===== src/rtl/hamming_decode_arbiter.sv =====
// Round-robin arbiter feeding one shared SECDED(8,4) decoder with a held output register.
// Define HAMMING_ARB_ERR_CNT_EN to build the saturating single/double error counters.
module hamming_decode_arbiter #(
  parameter int CNT_W = 8
) (
  input  logic             clk,
  input  logic             rst,
  input  logic             a_valid,
  output logic             a_ready,
  input  logic [7:0]       a_code,
  input  logic             b_valid,
  output logic             b_ready,
  input  logic [7:0]       b_code,
  output logic             out_valid,
  input  logic             out_ready,
  output logic             out_src,
  output logic [7:0]       out_code,
  output logic [3:0]       out_data,
  output logic [1:0]       out_flag,
  output logic [2:0]       out_loc,
  input  logic             cnt_clr,
  output logic [CNT_W-1:0] sec_cnt,
  output logic [CNT_W-1:0] ded_cnt
);

  typedef enum logic [1:0] {IDLE, DEC, OUT} state_t;

  state_t     state_q, state_d;
  logic       last_q, last_d;
  logic [7:0] in_reg_q, in_reg_d;
  logic       src_q, src_d;
  logic [7:0] out_code_q, out_code_d;
  logic [1:0] out_flag_q, out_flag_d;
  logic [2:0] out_loc_q, out_loc_d;
  logic       out_src_q, out_src_d;

  logic       gnt_a, gnt_b;
  logic [2:0] syn;
  logic       sp;
  logic [7:0] dec_code;
  logic [1:0] dec_flag;
  logic [2:0] dec_loc;

  // Tie goes to whichever requester was not served last.
  assign gnt_a   = a_valid & (~b_valid | last_q);
  assign gnt_b   = b_valid & (~a_valid | ~last_q);
  assign a_ready = (state_q == IDLE) & gnt_a;
  assign b_ready = (state_q == IDLE) & gnt_b;

  assign syn[0] = in_reg_q[0] ^ in_reg_q[2] ^ in_reg_q[4] ^ in_reg_q[6];
  assign syn[1] = in_reg_q[1] ^ in_reg_q[2] ^ in_reg_q[5] ^ in_reg_q[6];
  assign syn[2] = in_reg_q[3] ^ in_reg_q[4] ^ in_reg_q[5] ^ in_reg_q[6];
  assign sp     = ^in_reg_q;

  always_comb begin
    dec_code = in_reg_q;
    dec_flag = 2'b00;
    dec_loc  = 3'd0;
    if (sp) begin
      dec_flag = 2'b01;
      dec_loc  = syn;
      if (syn == 3'd0) dec_code[7] = ~in_reg_q[7];
      else             dec_code[syn - 3'd1] = ~in_reg_q[syn - 3'd1];
    end else if (syn != 3'd0) begin
      dec_flag = 2'b10;
    end
  end

  always_comb begin
    state_d    = state_q;
    last_d     = last_q;
    in_reg_d   = in_reg_q;
    src_d      = src_q;
    out_code_d = out_code_q;
    out_flag_d = out_flag_q;
    out_loc_d  = out_loc_q;
    out_src_d  = out_src_q;
    case (state_q)
      IDLE: begin
        if (gnt_a || gnt_b) begin
          in_reg_d = gnt_a ? a_code : b_code;
          src_d    = gnt_b;
          last_d   = gnt_b;
          state_d  = DEC;
        end
      end
      DEC: begin
        out_code_d = dec_code;
        out_flag_d = dec_flag;
        out_loc_d  = dec_loc;
        out_src_d  = src_q;
        state_d    = OUT;
      end
      OUT: begin
        if (out_ready) state_d = IDLE;
      end
      default: state_d = IDLE;
    endcase
  end

  always_ff @(posedge clk or posedge rst) begin
    if (rst) begin
      state_q    <= IDLE;
      last_q     <= 1'b1;
      in_reg_q   <= 8'd0;
      src_q      <= 1'b0;
      out_code_q <= 8'd0;
      out_flag_q <= 2'b00;
      out_loc_q  <= 3'd0;
      out_src_q  <= 1'b0;
    end else begin
      state_q    <= state_d;
      last_q     <= last_d;
      in_reg_q   <= in_reg_d;
      src_q      <= src_d;
      out_code_q <= out_code_d;
      out_flag_q <= out_flag_d;
      out_loc_q  <= out_loc_d;
      out_src_q  <= out_src_d;
    end
  end

  assign out_valid = (state_q == OUT);
  assign out_src   = out_src_q;
  assign out_code  = out_code_q;
  assign out_data  = {out_code_q[6], out_code_q[5], out_code_q[4], out_code_q[2]};
  assign out_flag  = out_flag_q;
  assign out_loc   = out_loc_q;

`ifdef HAMMING_ARB_ERR_CNT_EN
  localparam logic [CNT_W-1:0] CNT_ONE = {{(CNT_W-1){1'b0}}, 1'b1};

  logic [CNT_W-1:0] sec_q, sec_d;
  logic [CNT_W-1:0] ded_q, ded_d;

  // Clear has priority over a same-cycle increment.
  always_comb begin
    sec_d = sec_q;
    ded_d = ded_q;
    if (state_q == DEC) begin
      if (dec_flag == 2'b01 && sec_q != '1) sec_d = sec_q + CNT_ONE;
      if (dec_flag == 2'b10 && ded_q != '1) ded_d = ded_q + CNT_ONE;
    end
    if (cnt_clr) begin
      sec_d = '0;
      ded_d = '0;
    end
  end

  always_ff @(posedge clk or posedge rst) begin
    if (rst) begin
      sec_q <= '0;
      ded_q <= '0;
    end else begin
      sec_q <= sec_d;
      ded_q <= ded_d;
    end
  end

  assign sec_cnt = sec_q;
  assign ded_cnt = ded_q;
`else
  logic unused_cnt_clr;
  assign unused_cnt_clr = cnt_clr;
  assign sec_cnt = '0;
  assign ded_cnt = '0;
`endif

endmodule


===== config.mk =====
export PLATFORM = asap7
export DESIGN_NAME = hamming_decode_arbiter
export DESIGN_NICKNAME = d
export VERILOG_FILES = /design/src/rtl/hamming_decode_arbiter.sv
export SDC_FILE = /design/constraint.sdc
export NUM_CORES = 1
export LEC_CHECK = 0
export ABC_CLOCK_PERIOD_IN_PS = 310
export BUFFER_PORTS_ARGS = -buffer_cell BUFx4_ASAP7_75t_R
export CAP_MARGIN = 5
export CORE_UTILIZATION = 30
export CORNER = TC
export DETAILED_ROUTE_END_ITERATION = 16
export HOLD_SLACK_MARGIN = 2.0
export PLACE_DENSITY = 0.52
export SLEW_MARGIN = 30
export SYNTH_ARGS = -nofsm -noshare
export SYNTH_HDL_FRONTEND = slang
export SYNTH_SLANG_ARGS = --single-unit

===== constraint.sdc =====
# times in ps, capacitances in fF
create_clock -name clk -period 310 [get_ports clk]
set_clock_uncertainty 5 [all_clocks]
set_input_delay 62 -clock clk [delete_from_list [all_inputs] [get_ports clk]]
set_output_delay 62 -clock clk [all_outputs]
set_load 0.5 [all_outputs]

===== asap7_excerpts/config.mk =====
# Excerpt of asap7/config.mk
# The design's config.mk overrides what is set with ?=.
export DONT_USE_CELLS          = *x1p*_ASAP7* *xp*_ASAP7*
export DONT_USE_CELLS          += SDF* ICG*
export IO_PLACER_H             ?= M4
export IO_PLACER_V             ?= M5
export PLACE_DENSITY ?= 0.60
export MIN_ROUTING_LAYER       ?= M2
export MIN_CLK_ROUTING_LAYER   ?= M4
export MAX_ROUTING_LAYER       ?= M7

===== asap7_excerpts/tech.lef =====
# Excerpt of asap7/lef/asap7_tech_1x_201209.lef
LAYER M1
  TYPE ROUTING ;
  DIRECTION VERTICAL ;
  PITCH 0.036 ;
  WIDTH 0.018 ;
END M1
LAYER M2
  TYPE ROUTING ;
  DIRECTION HORIZONTAL ;
  WIDTH 0.018 ;
  PITCH 0.045 0.036 ;
END M2
LAYER M3
  TYPE ROUTING ;
  DIRECTION VERTICAL ;
  PITCH 0.036 ;
  WIDTH 0.018 ;
END M3
LAYER M4
  TYPE ROUTING ;
  DIRECTION HORIZONTAL ;
  PITCH 0.048 ;
  WIDTH 0.024 ;
END M4
LAYER M5
  TYPE ROUTING ;
  DIRECTION VERTICAL ;
  PITCH 0.048 ;
  WIDTH 0.024 ;
END M5
LAYER M6
  TYPE ROUTING ;
  DIRECTION HORIZONTAL ;
  PITCH 0.064 ;
  WIDTH 0.032 ;
END M6
LAYER M7
  TYPE ROUTING ;
  DIRECTION VERTICAL ;
  PITCH 0.064 ;
  WIDTH 0.032 ;
  TYPE ROUTING ;
  DIRECTION VERTICAL ;
END M7
# Excerpt of asap7/lef/asap7sc7p5t_28_R_1x_220121a.lef
SITE asap7sc7p5t
  CLASS CORE ;
  SIZE 0.054 BY 0.270 ;
END asap7sc7p5t

===== asap7_excerpts/setRC.tcl =====
# Excerpt of asap7/setRC.tcl
# Resistance in kohm and capacitance in fF, per um of wire. Final timing uses extracted values instead.
set_layer_rc -layer M2 -resistance 4.62311E-02 -capacitance 1.84542E-01
set_layer_rc -layer M3 -resistance 3.63251E-02 -capacitance 1.53955E-01
set_layer_rc -layer M4 -resistance 2.03083E-02 -capacitance 1.89434E-01
set_layer_rc -layer M5 -resistance 1.93005E-02 -capacitance 1.71593E-01
set_layer_rc -layer M6 -resistance 1.18619E-02 -capacitance 1.76146E-01
set_layer_rc -layer M7 -resistance 1.25311E-02 -capacitance 1.47030E-01
set_wire_rc -signal -resistance 3.23151E-02 -capacitance 1.73323E-01
set_wire_rc -clock -resistance 5.13971E-02 -capacitance 1.44549E-01

===== asap7_excerpts/cells.lib =====
/* Parts of the Liberty data used for synthesis and timing (excerpt, values as in the source).
   Cells: for some kinds of gate, the type with the most total area after synthesis (run 1). Some
   cells of the worst setup path after synthesis (run 1) are included. Some of that path's arcs have
   their delay table, in full. Further tables are examples, with their first few index points only.
   Units and nominal conditions, the same in each file, are given once. Everything else is left out.
   */
/* asap7/lib/NLDM/asap7sc7p5t_INVBUF_RVT_TT_nldm_220122.lib.gz */
library (asap7sc7p5t_INVBUF_RVT_TT_nldm_211120) {
  delay_model : table_lookup;
  capacitive_load_unit (1,ff);
  leakage_power_unit : "1pW";
  time_unit : "1ps";
  voltage_unit : "1V";
  input_threshold_pct_fall : 50;
  input_threshold_pct_rise : 50;
  nom_temperature : 25;
  nom_voltage : 0.7;
  output_threshold_pct_fall : 50;
  output_threshold_pct_rise : 50;
  slew_lower_threshold_pct_fall : 10;
  slew_lower_threshold_pct_rise : 10;
  slew_upper_threshold_pct_fall : 90;
  slew_upper_threshold_pct_rise : 90;
  operating_conditions (PVT_0P7V_25C) {
    process : 1;
    temperature : 25;
    voltage : 0.7;
  }
  power_lut_template (power_template_7x7_x1) {
    variable_1 : input_transition_time;
    variable_2 : total_output_net_capacitance;
  }
  cell (BUFx2_ASAP7_75t_R) {
    area : 0.0729;
    leakage_power () {
      value : 136.426;
    }
    pin (Y) {
      direction : output;
      function : "A";
      internal_power () {
        related_pin : "A";
        rise_power (power_template_7x7_x1) {
          index_1 ("5, 10, 20");
          index_2 ("1.44, 2.88, 5.76");
          values ( \
            "0.173793, 0.182104, 0.189609", \
            "0.170148, 0.177769, 0.186268", \
            "0.162561, 0.167426, 0.172883" \
          );
        }
      }
    }
    pin (A) {
      direction : input;
      capacitance : 0.534279;
      rise_capacitance : 0.534279;
      fall_capacitance : 0.53423;
    }
  }
}
/* asap7/lib/NLDM/asap7sc7p5t_OA_RVT_TT_nldm_211120.lib.gz */
library (asap7sc7p5t_OA_RVT_TT_nldm_211120) {
  cell (OA211x2_ASAP7_75t_R) {
    area : 0.11664;
    leakage_power () {
      value : 158.446;
    }
    pin (Y) {
      direction : output;
      function : "(A1 * B * C) + (A2 * B * C)";
    }
    pin (A1) {
      direction : input;
      capacitance : 0.488092;
      rise_capacitance : 0.483123;
      fall_capacitance : 0.488092;
    }
    pin (A2) {
      direction : input;
      capacitance : 0.516908;
      rise_capacitance : 0.516651;
      fall_capacitance : 0.516908;
    }
    pin (B) {
      direction : input;
      capacitance : 0.393812;
      rise_capacitance : 0.393812;
      fall_capacitance : 0.387549;
    }
    pin (C) {
      direction : input;
      capacitance : 0.404454;
      rise_capacitance : 0.404454;
      fall_capacitance : 0.395856;
    }
  }
}
/* asap7/lib/NLDM/asap7sc7p5t_SEQ_RVT_TT_nldm_220123.lib */
library (asap7sc7p5t_SEQ_RVT_TT_nldm_220123) {
  lu_table_template (delay_template_7x7) {
    variable_1 : input_net_transition;
    variable_2 : total_output_net_capacitance;
  }
  power_lut_template (passive_power_template_7x1) {
    variable_1 : input_transition_time;
  }
  cell (DFFASRHQNx1_ASAP7_75t_R) {
    area : 0.37908;
    leakage_power () {
      value : 288.555;
    }
    pin (QN) {
      direction : output;
      function : "IQN";
      timing () {
        related_pin : "CLK";
        timing_sense : non_unate;
        timing_type : rising_edge;
        cell_rise (delay_template_7x7) {
          index_1 ("5, 10, 20, 40, 80, 160, 320");
          index_2 ("0.72, 1.44, 2.88, 5.76, 11.52, 23.04, 46.08");
          values ( \
            "51.286, 56.4726, 65.0016, 79.1087, 103.387, 149.391, 240.437", \
            "53.0107, 58.1956, 66.7304, 80.8384, 105.117, 151.12, 242.151", \
            "56.3661, 61.5683, 70.0939, 84.197, 108.496, 154.343, 245.679", \
            "61.9452, 67.1315, 75.668, 89.7751, 114.05, 160.054, 251.087", \
            "69.8395, 75.034, 83.5705, 97.6775, 121.97, 167.944, 259.157", \
            "80.5917, 85.7686, 94.3048, 108.414, 132.658, 178.637, 269.669", \
            "94.6007, 99.7828, 108.309, 122.414, 146.703, 192.672, 283.54" \
          );
        }
      }
    }
    pin (CLK) {
      direction : input;
      capacitance : 0.462899;
      rise_capacitance : 0.462899;
      fall_capacitance : 0.461096;
      internal_power () {
        when : "(!D * !RESETN * !SETN * !QN)";
        rise_power (passive_power_template_7x1) {
          index_1 ("5, 10");
          values ( \
            "0.267014, 0.264108" \
          );
        }
      }
    }
    pin (D) {
      direction : input;
      capacitance : 0.561679;
      rise_capacitance : 0.561679;
      fall_capacitance : 0.558755;
    }
    pin (RESETN) {
      direction : input;
      capacitance : 0.73979;
      rise_capacitance : 0.73979;
      fall_capacitance : 0.737324;
    }
    pin (SETN) {
      direction : input;
      capacitance : 1.07945;
      rise_capacitance : 1.07724;
      fall_capacitance : 1.07945;
    }
    ff (IQN,IQNN) {
      clear : "!SETN";
      clocked_on : "CLK";
      next_state : "!D";
      preset : "!RESETN";
    }
  }
}
/* asap7/lib/NLDM/asap7sc7p5t_SIMPLE_RVT_TT_nldm_211120.lib.gz */
library (asap7sc7p5t_SIMPLE_RVT_TT_nldm_211120) {
  lu_table_template (delay_template_7x7_x1) {
    variable_1 : input_net_transition;
    variable_2 : total_output_net_capacitance;
  }
  cell (OR5x1_ASAP7_75t_R) {
    area : 0.11664;
    pin (Y) {
      direction : output;
      function : "(A) + (B) + (C) + (D) + (E)";
      timing () {
        related_pin : "B";
        timing_sense : positive_unate;
        timing_type : combinational;
        cell_fall (delay_template_7x7_x1) {
          index_1 ("5, 10, 20, 40, 80, 160, 320");
          index_2 ("0.72, 1.44, 2.88, 5.76, 11.52, 23.04, 46.08");
          values ( \
            "40.2912, 44.8073, 52.0783, 63.9474, 84.4972, 122.653, 197.505", \
            "41.3453, 45.8883, 53.1285, 65.0112, 85.5596, 123.711, 198.561", \
            "43.4673, 48.015, 55.2629, 67.1346, 87.6673, 125.863, 200.691", \
            "47.8563, 52.3407, 59.5825, 71.4489, 92.0036, 130.148, 205.004", \
            "55.5851, 60.2643, 67.7799, 79.8665, 100.514, 138.732, 213.563", \
            "67.1004, 71.9537, 79.4567, 91.8224, 112.855, 151.625, 226.544", \
            "84.306, 89.5504, 97.5761, 110.228, 131.456, 170.203, 245.729" \
          );
        }
      }
    }
    pin (A) {
      direction : input;
      capacitance : 0.516661;
      rise_capacitance : 0.516661;
      fall_capacitance : 0.515297;
    }
    pin (B) {
      direction : input;
      capacitance : 0.469667;
      rise_capacitance : 0.458156;
      fall_capacitance : 0.469667;
    }
    pin (C) {
      direction : input;
      capacitance : 0.468006;
      rise_capacitance : 0.456165;
      fall_capacitance : 0.468006;
    }
    pin (D) {
      direction : input;
      capacitance : 0.468636;
      rise_capacitance : 0.457041;
      fall_capacitance : 0.468636;
    }
    pin (E) {
      direction : input;
      capacitance : 0.505944;
      rise_capacitance : 0.493509;
      fall_capacitance : 0.505944;
    }
  }
}

# Use of the excerpt's cells after synthesis (run 1)

Instances and area:

| cell type                     | count | area of all instances (um^2) |
|---|---|---|
| DFFASRHQNx1                   | 26    | 9.856 |
| BUFx2                         | 27    | 1.968 |
| OA211x2                       | 16    | 1.866 |
| OR5x1                         | 1     | 0.117 |
| types not in the excerpt (25) | 153   | 14.580 |
| total                         | 223   | 28.387 |

# Cell delays on the worst setup path before layout (run 1)

No wires, ideal clock.

Path kind: register to register
Clock arrival at the launching flip-flop: 0.0 ps

Arc by arc:

| cell type   | pins      | edge in and out | input transition (ps) | load (fF) | cell delay (ps) |
|---|---|---|---|---|---|
| DFFASRHQNx1 | CLK to QN | rise to rise    | 0.0                   | 5.40      | 75.6 |
| XOR2x1      | A to Y    | rise to rise    | 60.2                  | 3.77      | 42.4 |
| XNOR2x2     | A to Y    | rise to fall    | 45.7                  | 6.04      | 54.2 |
| OA21x2      | B to Y    | fall to fall    | 27.3                  | 2.06      | 25.8 |
| OR5x1       | B to Y    | fall to fall    | 13.7                  | 1.07      | 44.4 |
| OA21x2      | B to Y    | fall to fall    | 18.9                  | 2.65      | 24.4 |
| AOI221x1    | B1 to Y   | fall to rise    | 15.5                  | 0.56      | 14.8 |

Arrival: 281.6 ps
Data required time: 276.5 ps
Slack: -5.1 ps

==> results of run 1 <==
==> cell usage after synthesis (all sizes together) <==
library cell / count
AND2: 11
AND3: 4
AO21: 10
AOI21: 13
AOI22: 1
AOI221: 4
BUF: 31
DFFASRHQN: 26
INV: 37
NAND2: 14
NOR2: 6
NOR3: 4
OA21: 10
OA211: 16
OA22: 2
OAI21: 4
OAI22: 1
OR2: 4
OR3: 6
OR4: 1
OR5: 1
TIEHI: 1
TIELO: 1
XNOR2: 10
XOR2: 5
==> final timing paths <==
check                                 start           to  slack [ps]  depth (start not counted)
worst min register to register   out_loc[0]   out_loc[0]          50                          1
worst max-delay path            in_reg_q[1]  out_code[4]           4                          6
worst min-delay path                    rst        src_q          22                          2
max in group asynchronous               rst  out_flag[1]         193                          3
min in group clk                  out_ready   state_q[1]          26                          3
worst max register to register  in_reg_q[1]  out_code[4]           4                          6
==> flip-flops by register name, summed over array words and instances (netlist names) <==
signal	count
out_src	1
state_q	2
out_flag	2
in_reg_q	8
out_code	8
out_loc	3
last_q	1
src_q	1
==> worst register-to-register path, stage by stage, from the launching register on <==
cell and delay (ps):
DFFASRHQNx1 81, XNOR2x2 52, AND3x4 36, OA21x2 27, OR5x1 42, OA21x2 26
AOI221x1 17
==> cell usage in the layout (no fill, tap or decap) <==
cell type / count
XOR2x2: 4
AOI221x1: 4
XOR2x1: 1
NAND2x1: 14
INVx3: 1
BUFx3: 36
OA211x2: 16
OR2x4: 1
NOR3x1: 4
BUFx2: 3
OR3x1: 6
TIELOx1: 16
INVx1: 37
BUFx4: 41
NOR2x1: 6
OA22x2: 2
XNOR2x2: 10
OR4x1: 1
AND2x2: 11
AND3x1: 3
OA21x2: 10
OR5x1: 1
OR2x2: 3
OAI21x1: 4
TIEHIx1: 26
OAI22x1: 1
AND3x4: 1
AO21x1: 10
AOI22x1: 1
AOI21x1: 13
DFFASRHQNx1: 26
==> routing by layer <==
layer,global-route usage,routed length [um]
M2,0.0996,196
M3,0.0859,219
M4,0.0191,45
M5,0.0173,22
M6,0,0
M7,0,0
==> cell type report <==
| cell class | count | area [um2] |
|---|---|---|
| Sequential cell | 26 | 9.86 |
| Clock inverter | 1 | 0.0729 |
| Fill cell | 487 | 53.9 |
| Inverter | 37 | 1.62 |
| Tap cell | 70 | 2.04 |
| Clock buffer | 3 | 0.219 |
| Tie cell | 42 | 1.84 |
| Timing Repair Buffer | 77 | 7.33 |
| Multi-Input combinational cell | 127 | 14.5 |
==> logic make-up after synthesis <==
logic type | synth area share
buffers and inverters | 0.143
AOI/OAI and AO/OA | 0.252
and+or+nand+nor | 0.170
DFF | 0.347
xor gates and xnor gates | 0.0853
other | 0.00308
==> per-stage QoR <==
step                setup WS [ps]  hold WS (ps)
floorplan                  -0.444          49.8
global placement            0.639          51.5
detailed placement          -3.98          51.8
CTS                          2.90          23.9
global route                -4.47          24.3
finish                       4.02          22.3
==> repair_timing <==
item                       4_1_cts  5_1_grt
setup endpoints to repair        5        5
setup buffers                    5        3
pin swaps                        1        8
hold endpoints to repair         0        0
resized for setup                1        1
==> summary.txt, run 1 <==
LAYOUT
--------------------------------------------------------------------------------------
Post-layout utilization of the core                                              0.410
Ant diodes                                                                           0
Post-Layout Cell Count                                                             383
Synthesis-to-finish area growth                                                  32.1%
Share of post-route cells with drive strength above 1                            0.444
Net total in the final layout                                                      336
Design area                                                                   37.5 um2

DRT
--------------------------------------------------------------------------------------
Total wire length after detailed routing                                        484 um
Routed via count divided by cell count                                            5.16
Via count of the routed design                                                    1976
Post-DRT Antenna Nets                                                                0
Iter 0 DRT Violations                                                               22
Per-cell routed wire length                                                    1.26 um
Pre-Repair DR Iteration Count                                                        3
Drc violations                                                                       0

WORST SETUP PATH
--------------------------------------------------------------------------------------
CP Data Required Time                                                           337 ps
CP max stage cell                                                          DFFASRHQNx1
Slowest stage delay, CP                                                          81 ps
Arrival time of data at the critical path endpoint                              333 ps
Critical Setup Path Class                                                   reg -> reg
Largest fanout on the critical path                                                  5
Combined buffer and inverter count along the critical path                           0
Kind of end point of the critical path                                        register
Cell seen most often among critical-path stages                                 OA21x2
Worst path top cell family by delay                                         flip-flops
Crit-path cells                                                           XNOR2x2 > AND3x4 > OA21x2 > OR5x1 > OA21x2 > AOI221x1
Startpoint Class                                                              register

LOGIC SYNTHESIS
--------------------------------------------------------------------------------------
Synth Register Bits                                                                 26
Cell Area, Synth                                                              28.4 um2
Count of mapped cells out of synthesis                                             223
Ys Warns                                                                             1
Share of synthesized area occupied by flip-flops and latches                     0.347
Count of cell types in the netlist                                                  29
Synth area leader                                                          DFFASRHQNx1
Avg Inst Size Synth                                                          0.127 um2
Top post-synthesis cells by area                                          DFFASRHQNx1, BUFx2, OA211x2, INVx1, XNOR2x2
Yosys top cell area share                                                        0.347

TIMING
--------------------------------------------------------------------------------------
Worst max-slew margin expressed relative to the limit                            0.689
Final slew viol count                                                                0
Setup-failing EPs final                                                              0
RSZ-0062 raised after global routing                                              true
Post-route fraction of the period consumed by the critical path                  0.987
Final critical-path required period                                             306 ps
Fmax                                                                          3270 MHz
Count of final hold-check violations                                                 0
Transition time of the tightest slew-check pin                                 99.6 ps
Setup tns final                                                                   0 ps

FLOORPLANNING
--------------------------------------------------------------------------------------
Floorplan die height                                                           11.7 um
Initial core utilization                                                         0.311
DIE AREA                                                                       138 um2
Core Box Area                                                                 91.3 um2
Width of the die                                                               11.7 um
Row cnt                                                                             35
# IOs                                                                               59

PLACED DESIGN
--------------------------------------------------------------------------------------
Placed cell areas                                                             36.4 um2
Weighted congestion reported at the end of routability-driven placement          0.542
Final HPWL from detailed placement                                              429 um
Inst Count DP                                                                      371
Input/output buffers                                                                41

CLOCK TREE
--------------------------------------------------------------------------------------
Root Buffer Master                                                               BUFx2
H-Tree Level Count                                                                   1
Num Clock Sinks                                                                     26
Number of buffers added to fix hold violations after cts                             0
Clock Latency Late Sink                                                          53 ps
Clock-pin slew on the worst setup and hold paths                                 49 ps
Clock tree from TritonCTS                                                        built
Number of buffers added by the clock tree synthesis step                             3
Max clock buf depth                                                                  2

GRT
--------------------------------------------------------------------------------------
Via count of the first global-routing pass                                        1932
GR Util All Layers                                                              0.0452
First-pass GRT wire length                                                      827 um
Pin count of the biggest net entering global routing                                18
Remaining Overflow, GRT                                                              0

STATUS
--------------------------------------------------------------------------------------
Outcome                                                                   finished clean

MIN PATH
--------------------------------------------------------------------------------------
Hold Path Class                                                            in -> async

FLOW RUN
--------------------------------------------------------------------------------------
Number of maximum-capacitance violations                                             0

Power of run 1 is left out: the tool's default activity adds up to more than one toggle a clock period on the data nets, which glitch-free logic cannot reach.
==> inputs of run 2 (changes only) <==
- CTS_BUF_LIST: unset -> BUFx16f_ASAP7_75t_R
==> run 2 against run 1 <==
Effect of this change:
- via count increased by 0.40%
- routed wire length increased by 0.83%
- final area increased by 0.82%
- register-to-register slack improved by 6 ps
- non-clock buffer count decreased by 5
==> summary.txt, run 2 (synthesis results as in run 1) <==
STATUS
--------------------------------------------------------------------------------------
Outcome                                                                   finished clean

WORST SETUP PATH
--------------------------------------------------------------------------------------
Largest fanout on the critical path                                                  6   +1
CP Data Required Time                                                           325 ps   -12 ps
CP max stage cell                                                          DFFASRHQNx1
Slowest stage delay, CP                                                          80 ps   about the same
Combined buffer and inverter count along the critical path                           2   +2
Kind of end point of the critical path                                        register
Crit-path cells                                                           XOR2x2 > XNOR2x2 > BUFx3 > NAND2x1 > BUFx3 > OAI21x1 > AO21x1 > OA21x2
Worst path top cell family by delay                                         flip-flops
Critical Setup Path Class                                                   reg -> reg
Startpoint Class                                                              register
Arrival time of data at the critical path endpoint                              315 ps   -18 ps
Cell seen most often among critical-path stages                                  BUFx3

FLOORPLANNING
--------------------------------------------------------------------------------------
Initial core utilization                                                         0.311   unchanged
# IOs                                                                               59   unchanged
Floorplan die height                                                           11.7 um   unchanged
DIE AREA                                                                       138 um2   unchanged
Row cnt                                                                             35   unchanged
Width of the die                                                               11.7 um   unchanged
Core Box Area                                                                 91.3 um2   unchanged

MIN PATH
--------------------------------------------------------------------------------------
Hold Path Class                                                            in -> async

FLOW RUN
--------------------------------------------------------------------------------------
Number of maximum-capacitance violations                                             0   unchanged

PLACED DESIGN
--------------------------------------------------------------------------------------
Input/output buffers                                                                41   unchanged
Placed cell areas                                                             36.4 um2   unchanged
Final HPWL from detailed placement                                              429 um   unchanged
Weighted congestion reported at the end of routability-driven placement          0.542   unchanged
Post-Place Worst Slack                                                        -3.98 ps   unchanged
Inst Count DP                                                                      371   unchanged

GRT
--------------------------------------------------------------------------------------
Via count of the first global-routing pass                                        1899   -1.7%
First-pass GRT wire length                                                      819 um   -0.97%
GR Util All Layers                                                              0.0454   +0.000155
Remaining Overflow, GRT                                                              0   unchanged
Pin count of the biggest net entering global routing                                18   unchanged

TIMING
--------------------------------------------------------------------------------------
Fmax                                                                          3330 MHz   +2.0%
Setup-failing EPs final                                                              0   unchanged
Setup tns final                                                                   0 ps   unchanged
Transition time of the tightest slew-check pin                                 99.9 ps   +0.297 ps
Minimum setup slack in the final design                                        10.0 ps   +5.98 ps
Post-route fraction of the period consumed by the critical path                  0.968   -0.0193
Worst max-slew margin expressed relative to the limit                            0.688   -0.000927
Final critical-path required period                                             300 ps   -5.98 ps
Final slew viol count                                                                0   unchanged
RSZ-0062 raised after global routing                                             false
Count of final hold-check violations                                                 0   unchanged

LAYOUT
--------------------------------------------------------------------------------------
Fillers                                                                            484   -0.62%
Post-Layout Cell Count                                                             378   -1.3%
Ant diodes                                                                           0   unchanged
Commonest non-fill, non-tap cells in the layout                           BUFx4, INVx1, BUFx3, DFFASRHQNx1, TIEHIx1
Net total in the final layout                                                      331   -1.5%
Design area                                                                   37.8 um2   +0.82%
Commonest non-fill, non-tap cell in the layout                                   BUFx4
Share of post-route cells with drive strength above 1                            0.435   -0.00902
Synthesis-to-finish area growth                                                  33.1%

DRT
--------------------------------------------------------------------------------------
Routed via count divided by cell count                                            5.25   +1.7%
Total wire length after detailed routing                                        488 um   +0.83%
Pre-Repair DR Iteration Count                                                        3   unchanged
Per-cell routed wire length                                                    1.29 um   +2.2%
Via count of the routed design                                                    1984   +0.40%
Iter 0 DRT Violations                                                               16   -27%
Drc violations                                                                       0   unchanged
Post-DRT Antenna Nets                                                                0   unchanged

CLOCK TREE
--------------------------------------------------------------------------------------
Clock Latency Late Sink                                                          38 ps   -15 ps
Max clock buf depth                                                                  2   unchanged
Clock tree from TritonCTS                                                        built
Num Clock Sinks                                                                     26   unchanged
Number of buffers added to fix hold violations after cts                             0   unchanged
H-Tree Level Count                                                                   1   unchanged
Number of buffers added by the clock tree synthesis step                             3   unchanged
Clock-pin slew on the worst setup and hold paths                                 13 ps   -36 ps
Root Buffer Master                                                             BUFx16f

[run 2: timing repair]
action,in CTS,in global routing
setup buffers,1,2
endpoints found under the setup margin,1,6
hold endpoints to repair,0,0
pin swaps,0,1
gates resized for setup,0,2
[run 2: per-stage QoR]
stage                     hold slack, ps   util
final                               46.4  0.414
after global routing                48.7  0.414
after CTS                           48.1  0.411
after detailed placement            51.8  0.398
after global placement              51.5  0.398
after floorplan                     49.8      -
[run 2: path summary, 6_finish.rpt]
kind	start	slack, ps	end	cells after the start
max	in_reg_q[6]	10	out_code[0]	8
max in group asynchronous	rst	175	out_flag[1]	3
max reg2reg	in_reg_q[6]	10	out_code[0]	8
min reg2reg	out_loc[0]	52	out_loc[0]	1
min in group clk	out_ready	51	state_q[1]	3
min	rst	46	src_q	2
[run 2: cell type report]
class / instances / area, um2 / share of cell area
inverter: 37 / 1.62 / 0.0428
tap: 70 / 2.04 / 0.0540
clock inverter: 1 / 0.0729 / 0.00193
clock buffer: 3 / 0.962 / 0.0255
timing repair buffer: 72 / 6.90 / 0.182
sequential: 26 / 9.86 / 0.261
tie: 42 / 1.84 / 0.0486
multi-input combinational: 127 / 14.5 / 0.384
[run 2: layer usage]
| metal | track usage | up-vias | wire length [um] |
|---|---|---|---|
| M3 | 0.0848 | 73 | 221 |
| M4 | 0.0200 | 25 | 39 |
| M1 | - | 833 | - |
| M2 | 0.0985 | 1053 | 201 |
| M5 | 0.0201 | 0 | 24 |
| M7 | 0 | - | 0 |
| M6 | 0 | 0 | 0 |
Power of run 2 is left out for the same reason.
